$ cat config.mk
export PLATFORM = asap7
export DESIGN_NAME = wb_sequencer_flat
export DESIGN_NICKNAME = d
export VERILOG_FILES = /design/src/rtl/wb_sequencer_if.sv /design/src/rtl/wb_sequencer.sv /design/src/flat_wrapper.sv
export SDC_FILE = /design/constraint.sdc
export NUM_CORES = 1
export LEC_CHECK = 0
export BUFFER_PORTS_ARGS = -buffer_cell BUFx2_ASAP7_75t_R
export CORE_MARGIN = 0.5
export CORE_UTILIZATION = 40
export CORNER = TC
export CTS_CLUSTER_DIAMETER = 40
export CTS_CLUSTER_SIZE = 28
export DETAILED_ROUTE_END_ITERATION = 10
export MAX_ROUTING_LAYER = M5
export PLACE_DENSITY = 0.65
export SETUP_SLACK_MARGIN = 15.0
export SYNTH_ARGS = -nofsm -noshare
export SYNTH_HDL_FRONTEND = slang
export SYNTH_SLANG_ARGS = --single-unit
$ cat constraint.sdc
# times in ps, capacitances in fF
create_clock -name clk -period 260 [get_ports clk]
set_input_delay 0 -clock clk [delete_from_list [all_inputs] [get_ports clk]]
set_output_delay 0 -clock clk [all_outputs]
set_load 5 [all_outputs]
$ cat src/rtl/wb_sequencer_if.sv
// wb_sequencer_if: bundles the execute-side handshake, the data-memory read
// port and the register-file writeback signals of the writeback sequencer.
//   slave  - seen from the sequencer. It receives instructions and memory
//            responses, and drives the memory request and writeback outputs.
//   master - seen from the surrounding pipeline or the testbench. It drives
//            instructions and memory responses.
// Signals:
//   exValid/exReady              instruction handshake from execute
//   exIsLoad/exRegWrite          instruction attributes
//   exDestReg/exAluResult        destination register, ALU result or load address
//   memReq/memAddr               data-memory read request and address
//   memAck/memReadData           read acknowledge and read data
//   memToReg/wbAluResult/
//   wbReadData                   writeback mux select and its two data inputs
//   regWrite/writeReg            register-file write enable and write address
//   timeoutErr/busy              load-abort pulse and memory-wait indicator
interface wb_sequencer_if #(
  parameter int DATA_W = 16,
  parameter int REG_AW = 3
);
  logic              exValid;
  logic              exReady;
  logic              exIsLoad;
  logic              exRegWrite;
  logic [REG_AW-1:0] exDestReg;
  logic [DATA_W-1:0] exAluResult;
  logic              memReq;
  logic [DATA_W-1:0] memAddr;
  logic              memAck;
  logic [DATA_W-1:0] memReadData;
  logic              memToReg;
  logic [DATA_W-1:0] wbAluResult;
  logic [DATA_W-1:0] wbReadData;
  logic              regWrite;
  logic [REG_AW-1:0] writeReg;
  logic              timeoutErr;
  logic              busy;

  modport slave (
    input  exValid, exIsLoad, exRegWrite, exDestReg, exAluResult,
    input  memAck, memReadData,
    output exReady, memReq, memAddr, memToReg, wbAluResult, wbReadData,
    output regWrite, writeReg, timeoutErr, busy
  );

  modport master (
    output exValid, exIsLoad, exRegWrite, exDestReg, exAluResult,
    output memAck, memReadData,
    input  exReady, memReq, memAddr, memToReg, wbAluResult, wbReadData,
    input  regWrite, writeReg, timeoutErr, busy
  );
endinterface

$ cat src/rtl/wb_sequencer.sv
// wb_sequencer: register-writeback sequencer of the 16-bit CPU.
// It accepts completed instructions from execute. ALU results go straight to
// a one-cycle writeback. A load first issues a data-memory read and waits for
// memAck. If no acknowledge arrives within TIMEOUT cycles, the load is
// aborted and timeoutErr pulses. Every output is a register.
// Ports:
//   clk   - system clock, rising edge
//   reset - synchronous, active-high reset
//   bus   - wb_sequencer_if.slave. It carries the execute handshake, the
//           memory read port and the writeback outputs.
module wb_sequencer #(
  parameter int DATA_W  = 16,
  parameter int REG_AW  = 3,
  parameter int TIMEOUT = 15
) (
  input logic           clk,
  input logic           reset,
  wb_sequencer_if.slave bus
);
  localparam int CNT_W = (TIMEOUT > 2) ? $clog2(TIMEOUT) : 1;
  // The wait counter exits at this value, so it can never wrap.
  localparam logic [CNT_W-1:0] CNT_LAST = CNT_W'(TIMEOUT - 1);
  localparam logic [CNT_W-1:0] CNT_ONE  = CNT_W'(1);

  typedef enum logic [1:0] {
    IDLE     = 2'd0,
    MEM_WAIT = 2'd1,
    WB       = 2'd2
  } state_t;

  state_t            state_r;
  logic [CNT_W-1:0]  wait_cnt_r;
  logic              lat_reg_write_r;
  logic              ex_ready_r;
  logic              mem_req_r;
  logic              busy_r;
  logic [DATA_W-1:0] mem_addr_r;
  logic              mem_to_reg_r;
  logic [DATA_W-1:0] wb_alu_result_r;
  logic [DATA_W-1:0] wb_read_data_r;
  logic              reg_write_r;
  logic [REG_AW-1:0] write_reg_r;
  logic              timeout_err_r;
  logic              accept_s;

  // ex_ready_r is low exactly while a load waits, so it also gates acceptance.
  assign accept_s = bus.exValid & ex_ready_r;

  // FSM: state, wait counter, latched instruction fields and all registered outputs.
  always_ff @(posedge clk) begin
    if (reset) begin
      state_r         <= IDLE;
      wait_cnt_r      <= {CNT_W{1'b0}};
      lat_reg_write_r <= 1'b0;
      ex_ready_r      <= 1'b1;
      mem_req_r       <= 1'b0;
      busy_r          <= 1'b0;
      mem_addr_r      <= {DATA_W{1'b0}};
      mem_to_reg_r    <= 1'b0;
      wb_alu_result_r <= {DATA_W{1'b0}};
      wb_read_data_r  <= {DATA_W{1'b0}};
      reg_write_r     <= 1'b0;
      write_reg_r     <= {REG_AW{1'b0}};
      timeout_err_r   <= 1'b0;
    end else begin
      // Both pulses default low. The branches below raise them for one cycle.
      reg_write_r   <= 1'b0;
      timeout_err_r <= 1'b0;
      case (state_r)
        IDLE, WB: begin
          if (accept_s) begin
            write_reg_r     <= bus.exDestReg;
            lat_reg_write_r <= bus.exRegWrite;
            if (bus.exIsLoad) begin
              mem_addr_r <= bus.exAluResult;
              wait_cnt_r <= {CNT_W{1'b0}};
              mem_req_r  <= 1'b1;
              busy_r     <= 1'b1;
              ex_ready_r <= 1'b0;
              state_r    <= MEM_WAIT;
            end else begin
              wb_alu_result_r <= bus.exAluResult;
              mem_to_reg_r    <= 1'b0;
              reg_write_r     <= bus.exRegWrite;
              state_r         <= WB;
            end
          end else begin
            state_r <= IDLE;
          end
        end
        MEM_WAIT: begin
          // An acknowledge in the final wait cycle still beats the timeout.
          if (bus.memAck) begin
            wb_read_data_r <= bus.memReadData;
            mem_to_reg_r   <= 1'b1;
            reg_write_r    <= lat_reg_write_r;
            mem_req_r      <= 1'b0;
            busy_r         <= 1'b0;
            ex_ready_r     <= 1'b1;
            state_r        <= WB;
          end else if (wait_cnt_r == CNT_LAST) begin
            timeout_err_r <= 1'b1;
            mem_req_r     <= 1'b0;
            busy_r        <= 1'b0;
            ex_ready_r    <= 1'b1;
            state_r       <= IDLE;
          end else begin
            wait_cnt_r <= wait_cnt_r + CNT_ONE;
          end
        end
        default: begin
          mem_req_r  <= 1'b0;
          busy_r     <= 1'b0;
          ex_ready_r <= 1'b1;
          state_r    <= IDLE;
        end
      endcase
    end
  end

  assign bus.exReady     = ex_ready_r;
  assign bus.memReq      = mem_req_r;
  assign bus.memAddr     = mem_addr_r;
  assign bus.memToReg    = mem_to_reg_r;
  assign bus.wbAluResult = wb_alu_result_r;
  assign bus.wbReadData  = wb_read_data_r;
  assign bus.regWrite    = reg_write_r;
  assign bus.writeReg    = write_reg_r;
  assign bus.timeoutErr  = timeout_err_r;
  assign bus.busy        = busy_r;
endmodule

$ cat src/flat_wrapper.sv
// flat-port wrapper written by rule: the top's interface ports become plain ports
module wb_sequencer_flat 
#(
  parameter int DATA_W  = 16,
  parameter int REG_AW  = 3,
  parameter int TIMEOUT = 15
)
  (clk, reset, bus_exValid, bus_exIsLoad, bus_exRegWrite, bus_exDestReg, bus_exAluResult, bus_memAck, bus_memReadData, bus_exReady, bus_memReq, bus_memAddr, bus_memToReg, bus_wbAluResult, bus_wbReadData, bus_regWrite, bus_writeReg, bus_timeoutErr, bus_busy);
  wb_sequencer_if #(.DATA_W(DATA_W), .REG_AW(REG_AW)) bus_i ();
  input logic clk;
  input logic reset;
  input wire logic [$bits(bus_i.exValid)-1:0] bus_exValid;
  input wire logic [$bits(bus_i.exIsLoad)-1:0] bus_exIsLoad;
  input wire logic [$bits(bus_i.exRegWrite)-1:0] bus_exRegWrite;
  input wire logic [$bits(bus_i.exDestReg)-1:0] bus_exDestReg;
  input wire logic [$bits(bus_i.exAluResult)-1:0] bus_exAluResult;
  input wire logic [$bits(bus_i.memAck)-1:0] bus_memAck;
  input wire logic [$bits(bus_i.memReadData)-1:0] bus_memReadData;
  output wire logic [$bits(bus_i.exReady)-1:0] bus_exReady;
  output wire logic [$bits(bus_i.memReq)-1:0] bus_memReq;
  output wire logic [$bits(bus_i.memAddr)-1:0] bus_memAddr;
  output wire logic [$bits(bus_i.memToReg)-1:0] bus_memToReg;
  output wire logic [$bits(bus_i.wbAluResult)-1:0] bus_wbAluResult;
  output wire logic [$bits(bus_i.wbReadData)-1:0] bus_wbReadData;
  output wire logic [$bits(bus_i.regWrite)-1:0] bus_regWrite;
  output wire logic [$bits(bus_i.writeReg)-1:0] bus_writeReg;
  output wire logic [$bits(bus_i.timeoutErr)-1:0] bus_timeoutErr;
  output wire logic [$bits(bus_i.busy)-1:0] bus_busy;
  assign bus_i.exValid = bus_exValid;
  assign bus_i.exIsLoad = bus_exIsLoad;
  assign bus_i.exRegWrite = bus_exRegWrite;
  assign bus_i.exDestReg = bus_exDestReg;
  assign bus_i.exAluResult = bus_exAluResult;
  assign bus_i.memAck = bus_memAck;
  assign bus_i.memReadData = bus_memReadData;
  assign bus_exReady = bus_i.exReady;
  assign bus_memReq = bus_i.memReq;
  assign bus_memAddr = bus_i.memAddr;
  assign bus_memToReg = bus_i.memToReg;
  assign bus_wbAluResult = bus_i.wbAluResult;
  assign bus_wbReadData = bus_i.wbReadData;
  assign bus_regWrite = bus_i.regWrite;
  assign bus_writeReg = bus_i.writeReg;
  assign bus_timeoutErr = bus_i.timeoutErr;
  assign bus_busy = bus_i.busy;
  wb_sequencer #(.DATA_W(DATA_W), .REG_AW(REG_AW), .TIMEOUT(TIMEOUT)) u_core (.clk(clk), .reset(reset), .bus(bus_i));
endmodule
Word-level counts from Yosys, hierarchy flattened
Cells that the tools add are included.
{"block": "word_totals", "word_cells": 66, "in_bits": 41, "register_bits": 63, "out_inout_bits": 57}
{"block": "classes", "eq_ne": 10, "addsub": 1, "reduce_logical": 11, "bitwise": 3, "mux": 29}
{"operator": "$mux 4", "count": 4}
{"operator": "$mux 1", "count": 15}
{"operator": "$ne 2x2->1 const B", "count": 5}
{"operator": "$reduce_and 3->1", "count": 3}
{"operator": "$mux 2", "count": 4}
{"operator": "$pmux 1 s2", "count": 4}
{"operator": "$pmux 4 s2", "count": 1}
{"operator": "$reduce_and 5->1", "count": 1}
{"operator": "$add 4x1->4 const B", "count": 1}
{"operator": "$eq 4x4->1 const B", "count": 1}
{"operator": "$pmux 2 s2", "count": 1}
{"operator": "$reduce_and 2->1", "count": 2}
{"operator": "$reduce_and 4->1", "count": 1}
{"operator": "$ne 3x2->1 const B", "count": 1}
{"operator": "$reduce_or 3->1", "count": 1}
{"operator": "$eq 2x1->1 const B", "count": 1}
{"operator": "$eq 2x2->1 const B", "count": 1}
{"operator": "$logic_not 2->1", "count": 1}
{"operator": "$ne 2x1->1 const B", "count": 1}
{"operator": "$not 1->1", "count": 2}
{"operator": "$reduce_bool 2->1", "count": 1}
{"operator": "$reduce_or 2->1", "count": 1}
{"operator": "$and 1x1->1", "count": 1}

Logic depth before layout (Yosys ltp)
Gate-level depths: netlist of the first run.
{"block": "depth", "depth_word": 4, "depth_mapped": 6, "mapped_depth_nobuf": 4}

Worst setup path after synthesis of the first run
No wires, ideal clock.
{"block": "synth_path", "path_type": "reg-to-reg", "startpoint": "reg u_core.state_r[0]", "endpoint": "reg u_core.wb_alu_result_r[4], in the netlist u_core.bus.wbAluResult[4]", "stages_incl_launch_ff": 7, "setup_time_ps": 20.1, "synth_period_minus_slack_ps": 230.7, "n_path_buf": 2, "t_arrival_ps": 210.6, "slack_ps": 29.3, "t_required_ps": 239.9, "cell_sequence": "DFFHQNx1 > INVx4 > OR4x1 > BUFx6f > BUFx6f > NAND2x1 > OA211x2"}
{"block": "synth_between", "elab_chain_cells": 3, "elab_cells_between_ends": 4, "cone_classes": "1 x eq/ne; 3 x reduce/logical"}
{"item": "start, declared", "line_no": "wb_sequencer.sv:31", "rtl": "state_t state_r;"}
{"item": "start signal, assigned", "line_no": "wb_sequencer.sv:52", "rtl": "state_r <= IDLE;"}
{"item": "start signal, assigned", "line_no": "wb_sequencer.sv:80", "rtl": "state_r <= MEM_WAIT;"}
{"item": "start signal, assigned", "line_no": "wb_sequencer.sv:85", "rtl": "state_r <= WB;"}
{"item": "$eq 2x2->1 / $logic_not 2->1 (equally long branches)", "line_no": "wb_sequencer.sv:69", "rtl": "case (state_r)"}
{"item": "$reduce_or 2->1 (*)", "line_no": "wb_sequencer.sv:69"}
{"item": "$reduce_and 3->1 (no line) (*)"}
{"item": "end signal, assigned", "line_no": "wb_sequencer.sv:60", "rtl": "wb_alu_result_r <= {DATA_W{1'b0}};"}
{"item": "end signal, assigned", "line_no": "wb_sequencer.sv:82", "rtl": "wb_alu_result_r <= bus.exAluResult;"}
{"item": "end, declared", "line_no": "wb_sequencer.sv:39", "rtl": "logic [DATA_W-1:0] wb_alu_result_r;"}
Every way passes the cells marked *; elsewhere a longest branch is shown, timed or not.
A chain may end at the register's enable or synchronous reset.

Final worst setup path of the first run
{"block": "layout_path", "startpoint": "reg u_core.state_r[0]", "endpoint": "reg u_core.wb_alu_result_r[3], in the netlist u_core.bus.wbAluResult[3]"}
The elaborated chain is that of the path after synthesis.

==> results_tabular.tex, run 1 <==
\begin{tabular}{lr}
\hline
Metric & Value \\
\hline
\multicolumn{2}{l}{\textbf{Drt}} \\
\quad WL/cell & 1.44 um \\
\quad Drt pass-1 iters & 4 \\
\quad DRC violations left & 0 \\
\quad Remaining number of nets flagged by the antenna check after routing & 0 \\
\quad Vias after detailed routing & 3294 \\
\quad Initial DRC count & 46 \\
\quad Overall routed net length & 831 um \\
\quad Max layer used & M5 \\
\quad M3 WL post-DR & 400 um \\
\quad Total routed wire length on the M2 layer & 317 um \\
\quad Average vias per placed instance & 5.71 \\
\quad DR WL M4 & 58 um \\
\multicolumn{2}{l}{\textbf{CTS}} \\
\quad TritonCTS Sinks & 63 \\
\quad Buffers from clock root to sink, at most & 2 \\
\quad Clock-pin slew on the worst setup and hold paths & 30 ps \\
\quad Clock tree from TritonCTS & built \\
\quad Clock buffer count from CTS & 9 \\
\quad Clock latency on the worst-skew pair & 61 ps \\
\quad Cell at the root of the clock tree & BUFx2\_ASAP7\_75t\_R \\
\quad H-tree depth reported by CTS & 3 \\
\multicolumn{2}{l}{\textbf{Timing}} \\
\quad Setup repair after global routing missed its margin & yes \\
\quad Setup tns final & 0 ps \\
\quad Count of pins over their slew limit & 0 \\
\quad Minimum clock period & 241 ps \\
\quad Actual slew at the worst max-slew pin & 81.2 ps \\
\quad Share of the clock period used by the worst path after layout & 92.7\% \\
\quad Number of hold-slack violations in the final timing report & 0 \\
\quad Smallest hold slack & 3.19 ps \\
\quad Final worst slack & 19.1 ps \\
\quad Final setup violation count & 0 \\
\quad Clock Skew & 4.53 ps \\
\quad Upper clock frequency limit & 4150 MHz \\
\quad Relative max-transition margin & 74.6\% \\
\multicolumn{2}{l}{\textbf{Cells and area}} \\
\quad End-of-flow core utilization & 59.2\% \\
\quad Area of all placed cells without fillers & 56.0 um\^{}2 \\
\quad Number of diodes added for antenna fixing & 0 \\
\quad Non-filler instance count after layout & 577 \\
\quad Share of post-route cells with drive strength above 1 & 60.2\% \\
\quad Synth-to-Final Area Change & 46.3\% \\
\quad Total number of nets in the final design & 542 \\
\quad Count of filler cells inserted in the layout & 501 \\
\multicolumn{2}{l}{\textbf{Synthesis}} \\
\quad Cell taking the most area after synthesis & DFFHQNx1\_ASAP7\_75t\_R \\
\quad Library cells used by synthesis & 24 \\
\quad Share of async-settable or async-resettable flops after synthesis & 0\% \\
\quad Sequential cell area fraction in the yosys report & 48.0\% \\
\quad Post-synth net total & 339 \\
\quad Top cells by area in the synthesized netlist & DFFHQNx1\_ASAP7\_75t\_R 48\%, OA211x2\_ASAP7\_75t\_R 16\%, NAND2x1\_ASAP7\_75t\_R 8.7\% \\
\quad \#FFs+latches synth & 63 \\
\quad Library cell with the highest instance count after synthesis & INVx1\_ASAP7\_75t\_R \\
\quad Share of the synthesized area in the top cell type & 48.0\% \\
\quad Summed instance area of the synthesized netlist & 38.2 um\^{}2 \\
\quad Post-Syn Instances & 298 \\
\quad List of most frequent post-synthesis cells & 65 x INVx1\_ASAP7\_75t\_R, 63 x DFFHQNx1\_ASAP7\_75t\_R, 54 x OA211x2\_ASAP7\_75t\_R \\
\quad Number of warning messages in the yosys log & 1 \\
\quad Most instantiated flip-flop cell in the synthesis netlist & DFFHQNx1\_ASAP7\_75t\_R \\
\quad Mean instance size in the synthesized netlist & 0.128 um\^{}2 \\
\multicolumn{2}{l}{\textbf{Setup path}} \\
\quad Required time worst endpoint & 321 ps \\
\quad Category of the critical setup timing path & register to register \\
\quad Endpoint of the most critical register-to-register path & u\_core.bus.wbAluResult[3] \\
\quad FF-to-FF path depth & 6 \\
\quad Crit. End Element & register \\
\quad Worst endpoint data arrival time & 302 ps \\
\quad Delay of the slowest cell on the worst path & 68 ps \\
\quad Crit-path max FO & 10 \\
\quad Worst setup path end & u\_core.bus.wbAluResult[3] \\
\quad Worst R2R Setup Slack & 19 ps \\
\quad Buffers plus inverters on the worst setup path & 4 \\
\quad Crit path max-delay cell type & DFFHQNx1\_ASAP7\_75t\_R \\
\quad Worst Setup Start Kind & register \\
\quad Cell-by-cell trace of the critical path & INVx4 -> OR4x1 -> BUFx10 -> BUFx6f -> OA211x2 -> BUFx2 \\
\quad Kind of cell adding the most delay to the critical path & buffers and inverters \\
\quad Startpoint of the worst register-to-register path & u\_core.state\_r[0] \\
\quad Startpoint of the worst setup timing path & u\_core.state\_r[0] \\
\quad CP Depth & 6 \\
\multicolumn{2}{l}{\textbf{Global routing}} \\
\quad Global-route total usage across every layer & 11.1\% \\
\quad Number of global-route vias before repair & 3063 \\
\quad Grt ovf & 0 \\
\quad Maximum number of pins on one net before global-route repair & 39 \\
\quad First-pass GRT wire length & 1250 um \\
\multicolumn{2}{l}{\textbf{Placement}} \\
\quad Final weighted congestion in routability-driven placement & 0.522 \\
\quad DP HPWL & 498 um \\
\quad Placed Area & 46.1 um\^{}2 \\
\quad Worst slack at placement & 34.8 ps \\
\quad Quantity of I/O buffers inserted on ports & 97 \\
\quad Inst Count DP & 453 \\
\multicolumn{2}{l}{\textbf{Floorplan}} \\
\quad Core Rows & 36 \\
\quad Die width & 10.8 um \\
\quad Chip Height & 10.8 um \\
\quad Area of the die & 116 um\^{}2 \\
\quad Starting Density & 40.5\% \\
\quad Number of top-level pins & 98 \\
\quad Area inside the core boundary & 94.5 um\^{}2 \\
\multicolumn{2}{l}{\textbf{Pwr}} \\
\quad Pwr dens & 12200 nW/um\^{}2 \\
\quad Leakage power of the design & 52.6 nW \\
\quad Overall Power & 685 uW \\
\quad Worst supply voltage drop on vdd & 4.09 mV \\
\multicolumn{2}{l}{\textbf{Run}} \\
\quad Number of maximum-capacitance violations & 0 \\
\multicolumn{2}{l}{\textbf{Worst hold path}} \\
\quad Min-Delay Path Class & input port to register \\
\quad Min-Delay Startpoint & bus\_exIsLoad \\
\multicolumn{2}{l}{\textbf{Outcome}} \\
\quad Status & finished, final reports clean \\
\hline
\end{tabular}
[per-layer routing]
layer / GRT usage (%) / up-vias
M7: - / -
M6: - / 0
M5: 4.21 / 0
M4: 2.68 / 76
M3: 16.8 / 193
M2: 18.2 / 1653
M1: - / 1372
[power breakdown]
part / switching [mW] / total (mW) / leakage (nW) / internal (mW)
clock network: 0.103 / 0.211 / 2.05 / 0.108
logic: 0.0773 / 0.153 / 36.5 / 0.0758
registers: 0.0118 / 0.321 / 14.1 / 0.309
total: 0.192 / 0.684 / 52.6 / 0.492
[registers in the layout (all words and copies together), names as in the netlist]
name and cells:
u_core.lat_reg_write_r 1, u_core.bus.wbAluResult 16, u_core.bus.memAddr 16, u_core.wait_cnt_r 4
u_core.bus.exReady 1, u_core.bus.timeoutErr 1, u_core.bus.memReq 1, u_core.bus.memToReg 1
u_core.bus.regWrite 1, u_core.state_r 2, u_core.bus.writeReg 3, u_core.bus.wbReadData 16
[cells in the final DEF (no fill, tap or decap), types with 3 or more instances in the layout]
master and n:
AND3x1_ASAP7_75t_R 7, AO21x1_ASAP7_75t_R 3, BUFx2_ASAP7_75t_R 210, BUFx3_ASAP7_75t_R 8
DFFHQNx1_ASAP7_75t_R 63, INVx1_ASAP7_75t_R 65, NAND2x1_ASAP7_75t_R 38, NOR2x1_ASAP7_75t_R 5
OA211x2_ASAP7_75t_R 54, OA21x2_ASAP7_75t_R 4, OR2x2_ASAP7_75t_R 16, OR3x1_ASAP7_75t_R 7
OR4x1_ASAP7_75t_R 3
[worst register-to-register path, stage by stage (launching register included)]
cell,delay [ps]
DFFHQNx1_ASAP7_75t_R,68
INVx4_ASAP7_75t_R,15
OR4x1_ASAP7_75t_R,48
BUFx10_ASAP7_75t_R,32
BUFx6f_ASAP7_75t_R,24
OA211x2_ASAP7_75t_R,35
BUFx2_ASAP7_75t_R,20
[repair_timing]
item / CTS / global route
setup endpoints to repair: 0 / 7
setup buffers: 0 / 6
endpoints found under the hold margin: 59 / 25
hold buffers: 82 / 20
resized for setup: 0 / 2
[layout make-up]
| class | count | area [um^2] | area share [%] |
|---|---|---|---|
| flip-flops and latches | 63 | 18.4 | 32.8 |
| clock buffers | 14 | 1.60 | 2.87 |
| inverters | 67 | 3.00 | 5.37 |
| repair buffers | 212 | 15.9 | 28.4 |
| well taps | 72 | 2.10 | 3.75 |
| clock inverters | 1 | 0.0729 | 0.130 |
| multi-input cells | 148 | 14.9 | 26.7 |
[worst min-delay path by stage]
stage	to	slack [ps]	cells after the start
6_report	u_core.bus.exReady	3	5
5_1_grt	u_core.bus.wbReadData[7]	0.2	4
4_1_cts	u_core.bus.memAddr[5]	0.07	4
3_5_place_dp	u_core.state_r[1]	28	2
3_3_place_gp	u_core.state_r[1]	29	2
2_1_floorplan	u_core.state_r[1]	18	2
[cells by family (layout without fill, tap and decap cells)]
| family | count (synthesis) | count (layout) | share of synthesized area (%) |
|---|---|---|---|
| AOI/OAI and AO/OA | 67 | 67 | 20.1 |
| buffers and inverters | 87 | 294 | 12.9 |
| DFF | 63 | 63 | 48.0 |
| and+or+nand+nor | 81 | 81 | 18.9 |
(Power assumes the default switching activity.)
==> run 2: changes to the inputs <==
--- a/config.mk
+++ b/config.mk
@@ -5,7 +5,7 @@
 export SDC_FILE = /design/constraint.sdc
 export NUM_CORES = 1
 export LEC_CHECK = 0
-export BUFFER_PORTS_ARGS = -buffer_cell BUFx2_ASAP7_75t_R
+export BUFFER_PORTS_ARGS = -buffer_cell BUFx4_ASAP7_75t_R
 export CORE_MARGIN = 0.5
 export CORE_UTILIZATION = 40
 export CORNER = TC
==> run 2 against run 1 <==
  * Worst hold slack improved by 3.3 ps
  * Wire length decreased by 9.6%
  * Critical path depth decreased by 2
  * Clock power decreased by 6%
  * Non-clock buffer count decreased by 47
  * Via count decreased by 7.5%
  * Critical path type unchanged
  * Critical endpoint is now u_core.bus.wbReadData[9]
==> results_tabular.tex, run 2 (synthesis gave the netlist of run 1 again) <==
\begin{tabular}{lr}
\hline
Metric & Value \\
\hline
\multicolumn{2}{l}{\textbf{Setup path}} \\
\quad Worst endpoint data arrival time & 291 ps \\
\quad Crit-path max FO & 18 \\
\quad Required time worst endpoint & 317 ps \\
\quad Crit path max-delay cell type & DFFHQNx1\_ASAP7\_75t\_R \\
\quad Startpoint of the worst register-to-register path & u\_core.state\_r[1] \\
\quad Cell-by-cell trace of the critical path & INVx3 -> OR3x2 -> OR2x2 -> OA211x2 \\
\quad Worst R2R Setup Slack & 26 ps \\
\quad Endpoint of the most critical register-to-register path & u\_core.bus.wbReadData[9] \\
\quad Delay of the slowest cell on the worst path & 82 ps \\
\quad FF-to-FF path depth & 4 \\
\quad Kind of cell adding the most delay to the critical path & simple AND/OR/NAND/NOR gates \\
\quad Category of the critical setup timing path & register to register \\
\quad Buffers plus inverters on the worst setup path & 1 \\
\quad Crit. End Element & register \\
\quad Worst Setup Start Kind & register \\
\multicolumn{2}{l}{\textbf{CTS}} \\
\quad \# resized after CTS & 0 \\
\quad Buffers from clock root to sink, at most & 2 \\
\quad Clock latency on the worst-skew pair & 61 ps \\
\quad Clock buffer count from CTS & 9 \\
\quad Hold-fix buffer count after cts & 62 \\
\quad Clock-pin slew on the worst setup and hold paths & 34 ps \\
\quad TritonCTS Sinks & 63 \\
\quad H-tree depth reported by CTS & 3 \\
\quad Setup fix buffers added after clock tree synthesis & 0 \\
\quad Clock tree from TritonCTS & built \\
\quad Cell at the root of the clock tree & BUFx2\_ASAP7\_75t\_R \\
\multicolumn{2}{l}{\textbf{Cells and area}} \\
\quad Number of diodes added for antenna fixing & 0 \\
\quad Most common cell after layout, fill and taps aside & BUFx4\_ASAP7\_75t\_R \\
\quad Highest-count cells in the layout ignoring fill and taps & 97 x BUFx4\_ASAP7\_75t\_R, 71 x BUFx2\_ASAP7\_75t\_R, 65 x INVx1\_ASAP7\_75t\_R \\
\quad Non-filler instance count after layout & 530 \\
\quad Area of all placed cells without fillers & 55.0 um\^{}2 \\
\quad Total number of nets in the final design & 495 \\
\quad Share of post-route cells with drive strength above 1 & 56.1\% \\
\quad Synth-to-Final Area Change & 43.9\% \\
\multicolumn{2}{l}{\textbf{Floorplan}} \\
\quad Chip Height & 10.8 um \\
\quad Starting Density & 40.5\% \\
\quad Area of the die & 116 um\^{}2 \\
\quad Core Rows & 36 \\
\quad Number of top-level pins & 98 \\
\quad Area inside the core boundary & 94.5 um\^{}2 \\
\quad Die width & 10.8 um \\
\multicolumn{2}{l}{\textbf{Timing}} \\
\quad Number of hold-slack violations in the final timing report & 0 \\
\quad Upper clock frequency limit & 4270 MHz \\
\quad Setup repair after global routing missed its margin & no \\
\quad Relative max-transition margin & 75.7\% \\
\quad Clock Skew & 5.73 ps \\
\quad Actual slew at the worst max-slew pin & 77.8 ps \\
\quad Setup tns final & 0 ps \\
\quad Minimum clock period & 234 ps \\
\quad Final setup violation count & 0 \\
\quad Share of the clock period used by the worst path after layout & 90.0\% \\
\quad Count of pins over their slew limit & 0 \\
\multicolumn{2}{l}{\textbf{Placement}} \\
\quad Quantity of I/O buffers inserted on ports & 97 \\
\quad Final weighted congestion in routability-driven placement & 0.531 \\
\quad DP HPWL & 501 um \\
\quad Placed Area & 48.9 um\^{}2 \\
\quad Inst Count DP & 453 \\
\multicolumn{2}{l}{\textbf{Drt}} \\
\quad WL/cell & 1.42 um \\
\quad Overall routed net length & 751 um \\
\quad Initial DRC count & 85 \\
\quad Average vias per placed instance & 5.75 \\
\quad Drt pass-1 iters & 4 \\
\quad DRC violations left & 0 \\
\quad Vias after detailed routing & 3048 \\
\quad Remaining number of nets flagged by the antenna check after routing & 0 \\
\multicolumn{2}{l}{\textbf{Worst hold path}} \\
\quad Hold-critical path endpoint & u\_core.bus.writeReg[2] \\
\quad Min-Delay Startpoint & bus\_exDestReg[2] \\
\quad Worst Hold Path Cells & 4 \\
\quad Min-Delay Path Class & input port to register \\
\multicolumn{2}{l}{\textbf{Global routing}} \\
\quad Maximum number of pins on one net before global-route repair & 52 \\
\quad Grt ovf & 0 \\
\quad First-pass GRT wire length & 1220 um \\
\quad Number of global-route vias before repair & 2997 \\
\quad Global-route total usage across every layer & 10.8\% \\
\multicolumn{2}{l}{\textbf{Pwr}} \\
\quad Pwr dens & 12200 nW/um\^{}2 \\
\quad Leakage power of the design & 54.5 nW \\
\quad Overall Power & 672 uW \\
\quad Worst supply voltage drop on vdd & 3.82 mV \\
\multicolumn{2}{l}{\textbf{Outcome}} \\
\quad Status & finished, final reports clean \\
\multicolumn{2}{l}{\textbf{Run}} \\
\quad Number of maximum-capacitance violations & 0 \\
\hline
\end{tabular}
run 2: area by class of cell:
| cell class | instances | area (um^2) |
|---|---|---|
| Fill cell | 527 | 39.4 |
| Sequential cell | 63 | 18.4 |
| Timing Repair Buffer | 165 | 15.1 |
| Multi-Input combinational cell | 148 | 14.9 |
| Inverter | 67 | 3.00 |
| Tap cell | 72 | 2.10 |
| Clock buffer | 14 | 1.50 |
| Clock inverter | 1 | 0.0729 |
run 2: per-layer routing:
metal / wire length (um) / GRT usage [%]
M7: 0 / -
M5: 52 / 4.32
M3: 353 / 16.1
M6: 0 / -
M4: 54 / 2.57
M2: 290 / 18.0
run 2: worst max-delay path by stage:
| stage | from | to | slack [ps] | cells after the start |
|---|---|---|---|---|
| final | u_core.state_r[1] | u_core.bus.wbReadData[9] | 26 | 4 |
| after global routing | u_core.state_r[1] | u_core.bus.wbReadData[9] | 21 | 4 |
| after CTS | u_core.state_r[0] | u_core.bus.wbReadData[9] | 29 | 4 |
| after detailed placement | u_core.state_r[0] | u_core.bus.memAddr[7] | 35 | 5 |
| after global placement | u_core.state_r[0] | u_core.bus.wbReadData[13] | 37 | 4 |
| after floorplan | u_core.state_r[0] | u_core.bus.wbAluResult[4] | 29 | 6 |
run 2: metrics by stage:
stage | util (%) | hold WS [ps] | setup WS (ps)
finish | 58.3 | 6.53 | 26.0
global route | 58.3 | 1.55 | 20.6
CTS | 58.3 | 4.11 | 28.5
detailed placement | 51.8 | 26.5 | 35.3
global placement | 51.8 | 26.7 | 36.7
floorplan | - | 17.7 | 29.3
run 2: tightest hold or removal path, cell delays in order:
cell and delay, ps:
BUFx2_ASAP7_75t_R 15, BUFx4_ASAP7_75t_R 24, BUFx2_ASAP7_75t_R 18, OA211x2_ASAP7_75t_R 30
run 2: report_power, final:
| group | switching, mW | internal, mW | total [mW] |
|---|---|---|---|
| Clock | 0.101 | 0.0980 | 0.199 |
| Sequential | 0.0116 | 0.309 | 0.320 |
| Combinational | 0.0729 | 0.0801 | 0.153 |
| Total | 0.185 | 0.487 | 0.672 |
==> run 3: changes to the inputs <==
--- a/config.mk
+++ b/config.mk
@@ -5,6 +5,7 @@
 export SDC_FILE = /design/constraint.sdc
 export NUM_CORES = 1
 export LEC_CHECK = 0
+export ABC_AREA = 1
 export BUFFER_PORTS_ARGS = -buffer_cell BUFx4_ASAP7_75t_R
 export CORE_MARGIN = 0.5
 export CORE_UTILIZATION = 40
@@ -12,6 +13,7 @@
 export CTS_CLUSTER_DIAMETER = 40
 export CTS_CLUSTER_SIZE = 28
 export DETAILED_ROUTE_END_ITERATION = 10
+export GPL_ROUTABILITY_DRIVEN = 0
 export MAX_ROUTING_LAYER = M5
 export PLACE_DENSITY = 0.65
 export SETUP_SLACK_MARGIN = 15.0
==> run 3 against run 2 <==
  * Sequential cell count unchanged
  * Clock-buffer cell count decreased by 1
  * Worst setup slack got worse by 5.2 ps
  * Maximum frequency decreased by 2.2%
  * Synthesized cell count increased by 3.4%
  * First-iteration DRC count decreased by 61%
  * Sequential power decreased by 2%
==> results_tabular.tex, run 3 <==
\begin{tabular}{lr}
\hline
Metric & Value \\
\hline
\multicolumn{2}{l}{\textbf{Drt}} \\
\quad Overall routed net length & 860 um \\
\quad DR WL M4 & 62 um \\
\quad M3 WL post-DR & 422 um \\
\quad Vias after detailed routing & 3330 \\
\quad DRC violations left & 0 \\
\quad Total routed wire length on the M2 layer & 328 um \\
\quad Average vias per placed instance & 5.59 \\
\quad WL/cell & 1.44 um \\
\quad Initial DRC count & 33 \\
\quad Remaining number of nets flagged by the antenna check after routing & 0 \\
\quad Drt pass-1 iters & 3 \\
\multicolumn{2}{l}{\textbf{CTS}} \\
\quad H-tree depth reported by CTS & 3 \\
\quad TritonCTS Sinks & 63 \\
\quad Clock buffer count from CTS & 9 \\
\quad Cell at the root of the clock tree & BUFx2\_ASAP7\_75t\_R \\
\quad Buffers from clock root to sink, at most & 2 \\
\quad Clock-pin slew on the worst setup and hold paths & 37 ps \\
\quad Clock latency on the worst-skew pair & 64 ps \\
\quad Clock tree from TritonCTS & built \\
\multicolumn{2}{l}{\textbf{Floorplan}} \\
\quad Area of the die & 121 um\^{}2 \\
\quad Number of top-level pins & 98 \\
\quad Area inside the core boundary & 96.6 um\^{}2 \\
\quad Chip Height & 11.0 um \\
\quad Core Rows & 36 \\
\quad Die width & 11.0 um \\
\quad Starting Density & 41.3\% \\
\multicolumn{2}{l}{\textbf{Timing}} \\
\quad Share of the clock period used by the worst path after layout & 92.0\% \\
\quad Relative max-transition margin & 77.3\% \\
\quad Count of pins over their slew limit & 0 \\
\quad Minimum clock period & 239 ps \\
\quad Setup repair after global routing missed its margin & no \\
\quad Actual slew at the worst max-slew pin & 72.5 ps \\
\quad Upper clock frequency limit & 4180 MHz \\
\quad Number of hold-slack violations in the final timing report & 0 \\
\quad Final worst slack & 20.7 ps \\
\quad Setup tns final & 0 ps \\
\quad Smallest hold slack & 5.18 ps \\
\quad Clock Skew & 5.98 ps \\
\quad Final setup violation count & 0 \\
\multicolumn{2}{l}{\textbf{Synthesis}} \\
\quad Number of warning messages in the yosys log & 1 \\
\quad Post-synth net total & 349 \\
\quad Library cell with the highest instance count after synthesis & OA21x2\_ASAP7\_75t\_R \\
\quad Top cells by area in the synthesized netlist & DFFHQNx1\_ASAP7\_75t\_R 46\%, OA21x2\_ASAP7\_75t\_R 24\%, INVx1\_ASAP7\_75t\_R 6.8\% \\
\quad Cell taking the most area after synthesis & DFFHQNx1\_ASAP7\_75t\_R \\
\quad Post-Syn Instances & 308 \\
\quad Library cells used by synthesis & 26 \\
\quad \#FFs+latches synth & 63 \\
\quad Most instantiated flip-flop cell in the synthesis netlist & DFFHQNx1\_ASAP7\_75t\_R \\
\quad Sequential cell area fraction in the yosys report & 46.1\% \\
\quad List of most frequent post-synthesis cells & 95 x OA21x2\_ASAP7\_75t\_R, 63 x DFFHQNx1\_ASAP7\_75t\_R, 62 x INVx1\_ASAP7\_75t\_R \\
\quad Mean instance size in the synthesized netlist & 0.129 um\^{}2 \\
\quad Share of async-settable or async-resettable flops after synthesis & 0\% \\
\quad Share of the synthesized area in the top cell type & 46.1\% \\
\quad Summed instance area of the synthesized netlist & 39.9 um\^{}2 \\
\multicolumn{2}{l}{\textbf{Cells and area}} \\
\quad Most common cell after layout, fill and taps aside & BUFx2\_ASAP7\_75t\_R \\
\quad Area of all placed cells without fillers & 61.3 um\^{}2 \\
\quad Highest-count cells in the layout ignoring fill and taps & 119 x BUFx2\_ASAP7\_75t\_R, 97 x BUFx4\_ASAP7\_75t\_R, 95 x OA21x2\_ASAP7\_75t\_R \\
\quad Share of post-route cells with drive strength above 1 & 66.0\% \\
\quad Number of diodes added for antenna fixing & 0 \\
\quad Total number of nets in the final design & 560 \\
\quad Area occupied by multi-input gates & 16.8 um\^{}2 \\
\quad Storage element area & 18.4 um\^{}2 \\
\quad Count of filler cells inserted in the layout & 503 \\
\quad Synth-to-Final Area Change & 53.8\% \\
\multicolumn{2}{l}{\textbf{Global routing}} \\
\quad Maximum number of pins on one net before global-route repair & 42 \\
\quad GRT busiest layer & M2 \\
\quad GR Layer Usage M3 & 18.3\% \\
\quad Global-route total usage across every layer & 11.8\% \\
\quad M4 usage in global routing & 3.51\% \\
\quad Grt ovf & 0 \\
\quad First-pass GRT wire length & 1430 um \\
\quad Number of global-route vias before repair & 3388 \\
\quad Global-route M2 utilization & 19.0\% \\
\multicolumn{2}{l}{\textbf{Pwr}} \\
\quad Pwr dens & 12100 nW/um\^{}2 \\
\quad Worst supply voltage drop on vdd & 5.14 mV \\
\quad Leakage power of the design & 62.7 nW \\
\quad Overall Power & 744 uW \\
\multicolumn{2}{l}{\textbf{Setup path}} \\
\quad Kind of cell adding the most delay to the critical path & flip-flops \\
\quad Crit-path max FO & 17 \\
\quad Cell-by-cell trace of the critical path & INVx5 -> NOR2x1 -> AND2x4 -> BUFx3 -> OA21x2 -> OA21x2 \\
\quad Startpoint of the worst register-to-register path & u\_core.state\_r[0] \\
\quad Crit path max-delay cell type & DFFHQNx2\_ASAP7\_75t\_R \\
\quad Endpoint of the most critical register-to-register path & u\_core.bus.wbAluResult[2] \\
\quad Required time worst endpoint & 310 ps \\
\quad Category of the critical setup timing path & register to register \\
\quad Crit. End Element & register \\
\quad FF-to-FF path depth & 6 \\
\quad Worst R2R Setup Slack & 21 ps \\
\quad Buffers plus inverters on the worst setup path & 2 \\
\quad Delay of the slowest cell on the worst path & 84 ps \\
\quad Worst Setup Start Kind & register \\
\quad Library cell appearing most often on the critical path & OA21x2\_ASAP7\_75t\_R \\
\quad Worst endpoint data arrival time & 290 ps \\
\multicolumn{2}{l}{\textbf{Worst hold path}} \\
\quad Worst Hold Path Cells & 5 \\
\quad Min-Delay Startpoint & bus\_exIsLoad \\
\quad Hold-critical path endpoint & u\_core.bus.exReady \\
\quad Min-Delay Path Class & input port to register \\
\multicolumn{2}{l}{\textbf{Placement}} \\
\quad DP HPWL & 560 um \\
\quad Placed Area & 51.1 um\^{}2 \\
\quad Quantity of I/O buffers inserted on ports & 97 \\
\quad Worst slack at placement & 13.9 ps \\
\multicolumn{2}{l}{\textbf{Outcome}} \\
\quad Status & finished, final reports clean \\
\multicolumn{2}{l}{\textbf{Run}} \\
\quad Number of maximum-capacitance violations & 0 \\
\hline
\end{tabular}
[run 3: changes by cell type after synthesis, moves of 6 or more]
cell	previous run	this run
BUFx2_ASAP7_75t_R	11	4
OA211x2_ASAP7_75t_R	54	1
OAI21x1_ASAP7_75t_R	1	9
AOI21x1_ASAP7_75t_R	2	9
OA21x2_ASAP7_75t_R	4	95
INVx2_ASAP7_75t_R	0	6
NAND2x1_ASAP7_75t_R	38	9
OR2x2_ASAP7_75t_R	16	0
[run 3: worst min-delay path: stages]
cell                 delay, ps
BUFx2_ASAP7_75t_R           15
BUFx4_ASAP7_75t_R           26
AO21x1_ASAP7_75t_R          24
AOI21x1_ASAP7_75t_R         13
OAI21x1_ASAP7_75t_R          9
[run 3: through the flow]
| step | utilization, % | instances |
|---|---|---|
| detailed placement | 52.9 | 468 |
| finish | 63.5 | 596 |
| floorplan | - | 308 |
| global placement | 52.9 | 468 |
| CTS | 62.6 | 585 |
| global route | 63.5 | 596 |
[run 3: logic make-up (layout without fill, tap and decap cells)]
| family | after synthesis | count (layout) | synth area share [%] |
|---|---|---|---|
| buffers and inverters | 85 | 301 | 11.7 |
| AND/OR/NAND/NOR | 39 | 39 | 10.6 |
| AO/OA/AOI/OAI | 121 | 121 | 31.6 |
| flip-flops | 63 | 63 | 46.1 |
[run 3: power breakdown]
group | internal (mW) | total, mW | switching, mW
Clock | 0.128 | 0.245 | 0.116
Combinational | 0.0983 | 0.185 | 0.0863
Sequential | 0.308 | 0.315 | 0.00634
[run 3: per-layer routing]
| layer | up-vias | share of wire, % |
|---|---|---|
| M1 | 1399 | - |
| M2 | 1685 | 38 |
| M3 | 174 | 49 |
| M4 | 72 | 7.2 |
| M5 | 0 | 5.5 |
| M6 | 0 | 0 |
| M7 | - | 0 |
[run 3: how the worst max path moves through the flow]
stage                         startpoint                        end  slack (ps)  cells after the start
floorplan             u_core.bus.exReady      u_core.bus.memAddr[0]          40                      6
global placement       u_core.state_r[0]  u_core.bus.wbAluResult[6]          15                      6
detailed placement     u_core.state_r[0]  u_core.bus.wbAluResult[5]          14                      6
CTS                    u_core.state_r[0]      u_core.bus.memAddr[0]          22                      5
global route        u_core.wait_cnt_r[1]       u_core.wait_cnt_r[3]          16                      6
finish                 u_core.state_r[0]  u_core.bus.wbAluResult[2]          21                      6
[run 3: final cells by class]
| class | instances | area share, % |
|---|---|---|
| clock buffer | 13 | 2.78 |
| sequential | 63 | 30.0 |
| multi-input combinational | 160 | 27.4 |
| clock inverter | 3 | 0.523 |
| timing repair buffer | 215 | 30.6 |
| tap | 72 | 3.42 |
| inverter | 70 | 5.30 |
[run 3: what timing repair did]
action,4_1_cts,5_1_grt
endpoints found under the setup margin,22,2
hold buffers,101,9
setup buffers,0,2
endpoints found under the hold margin,60,5
gates resized for setup,1,0
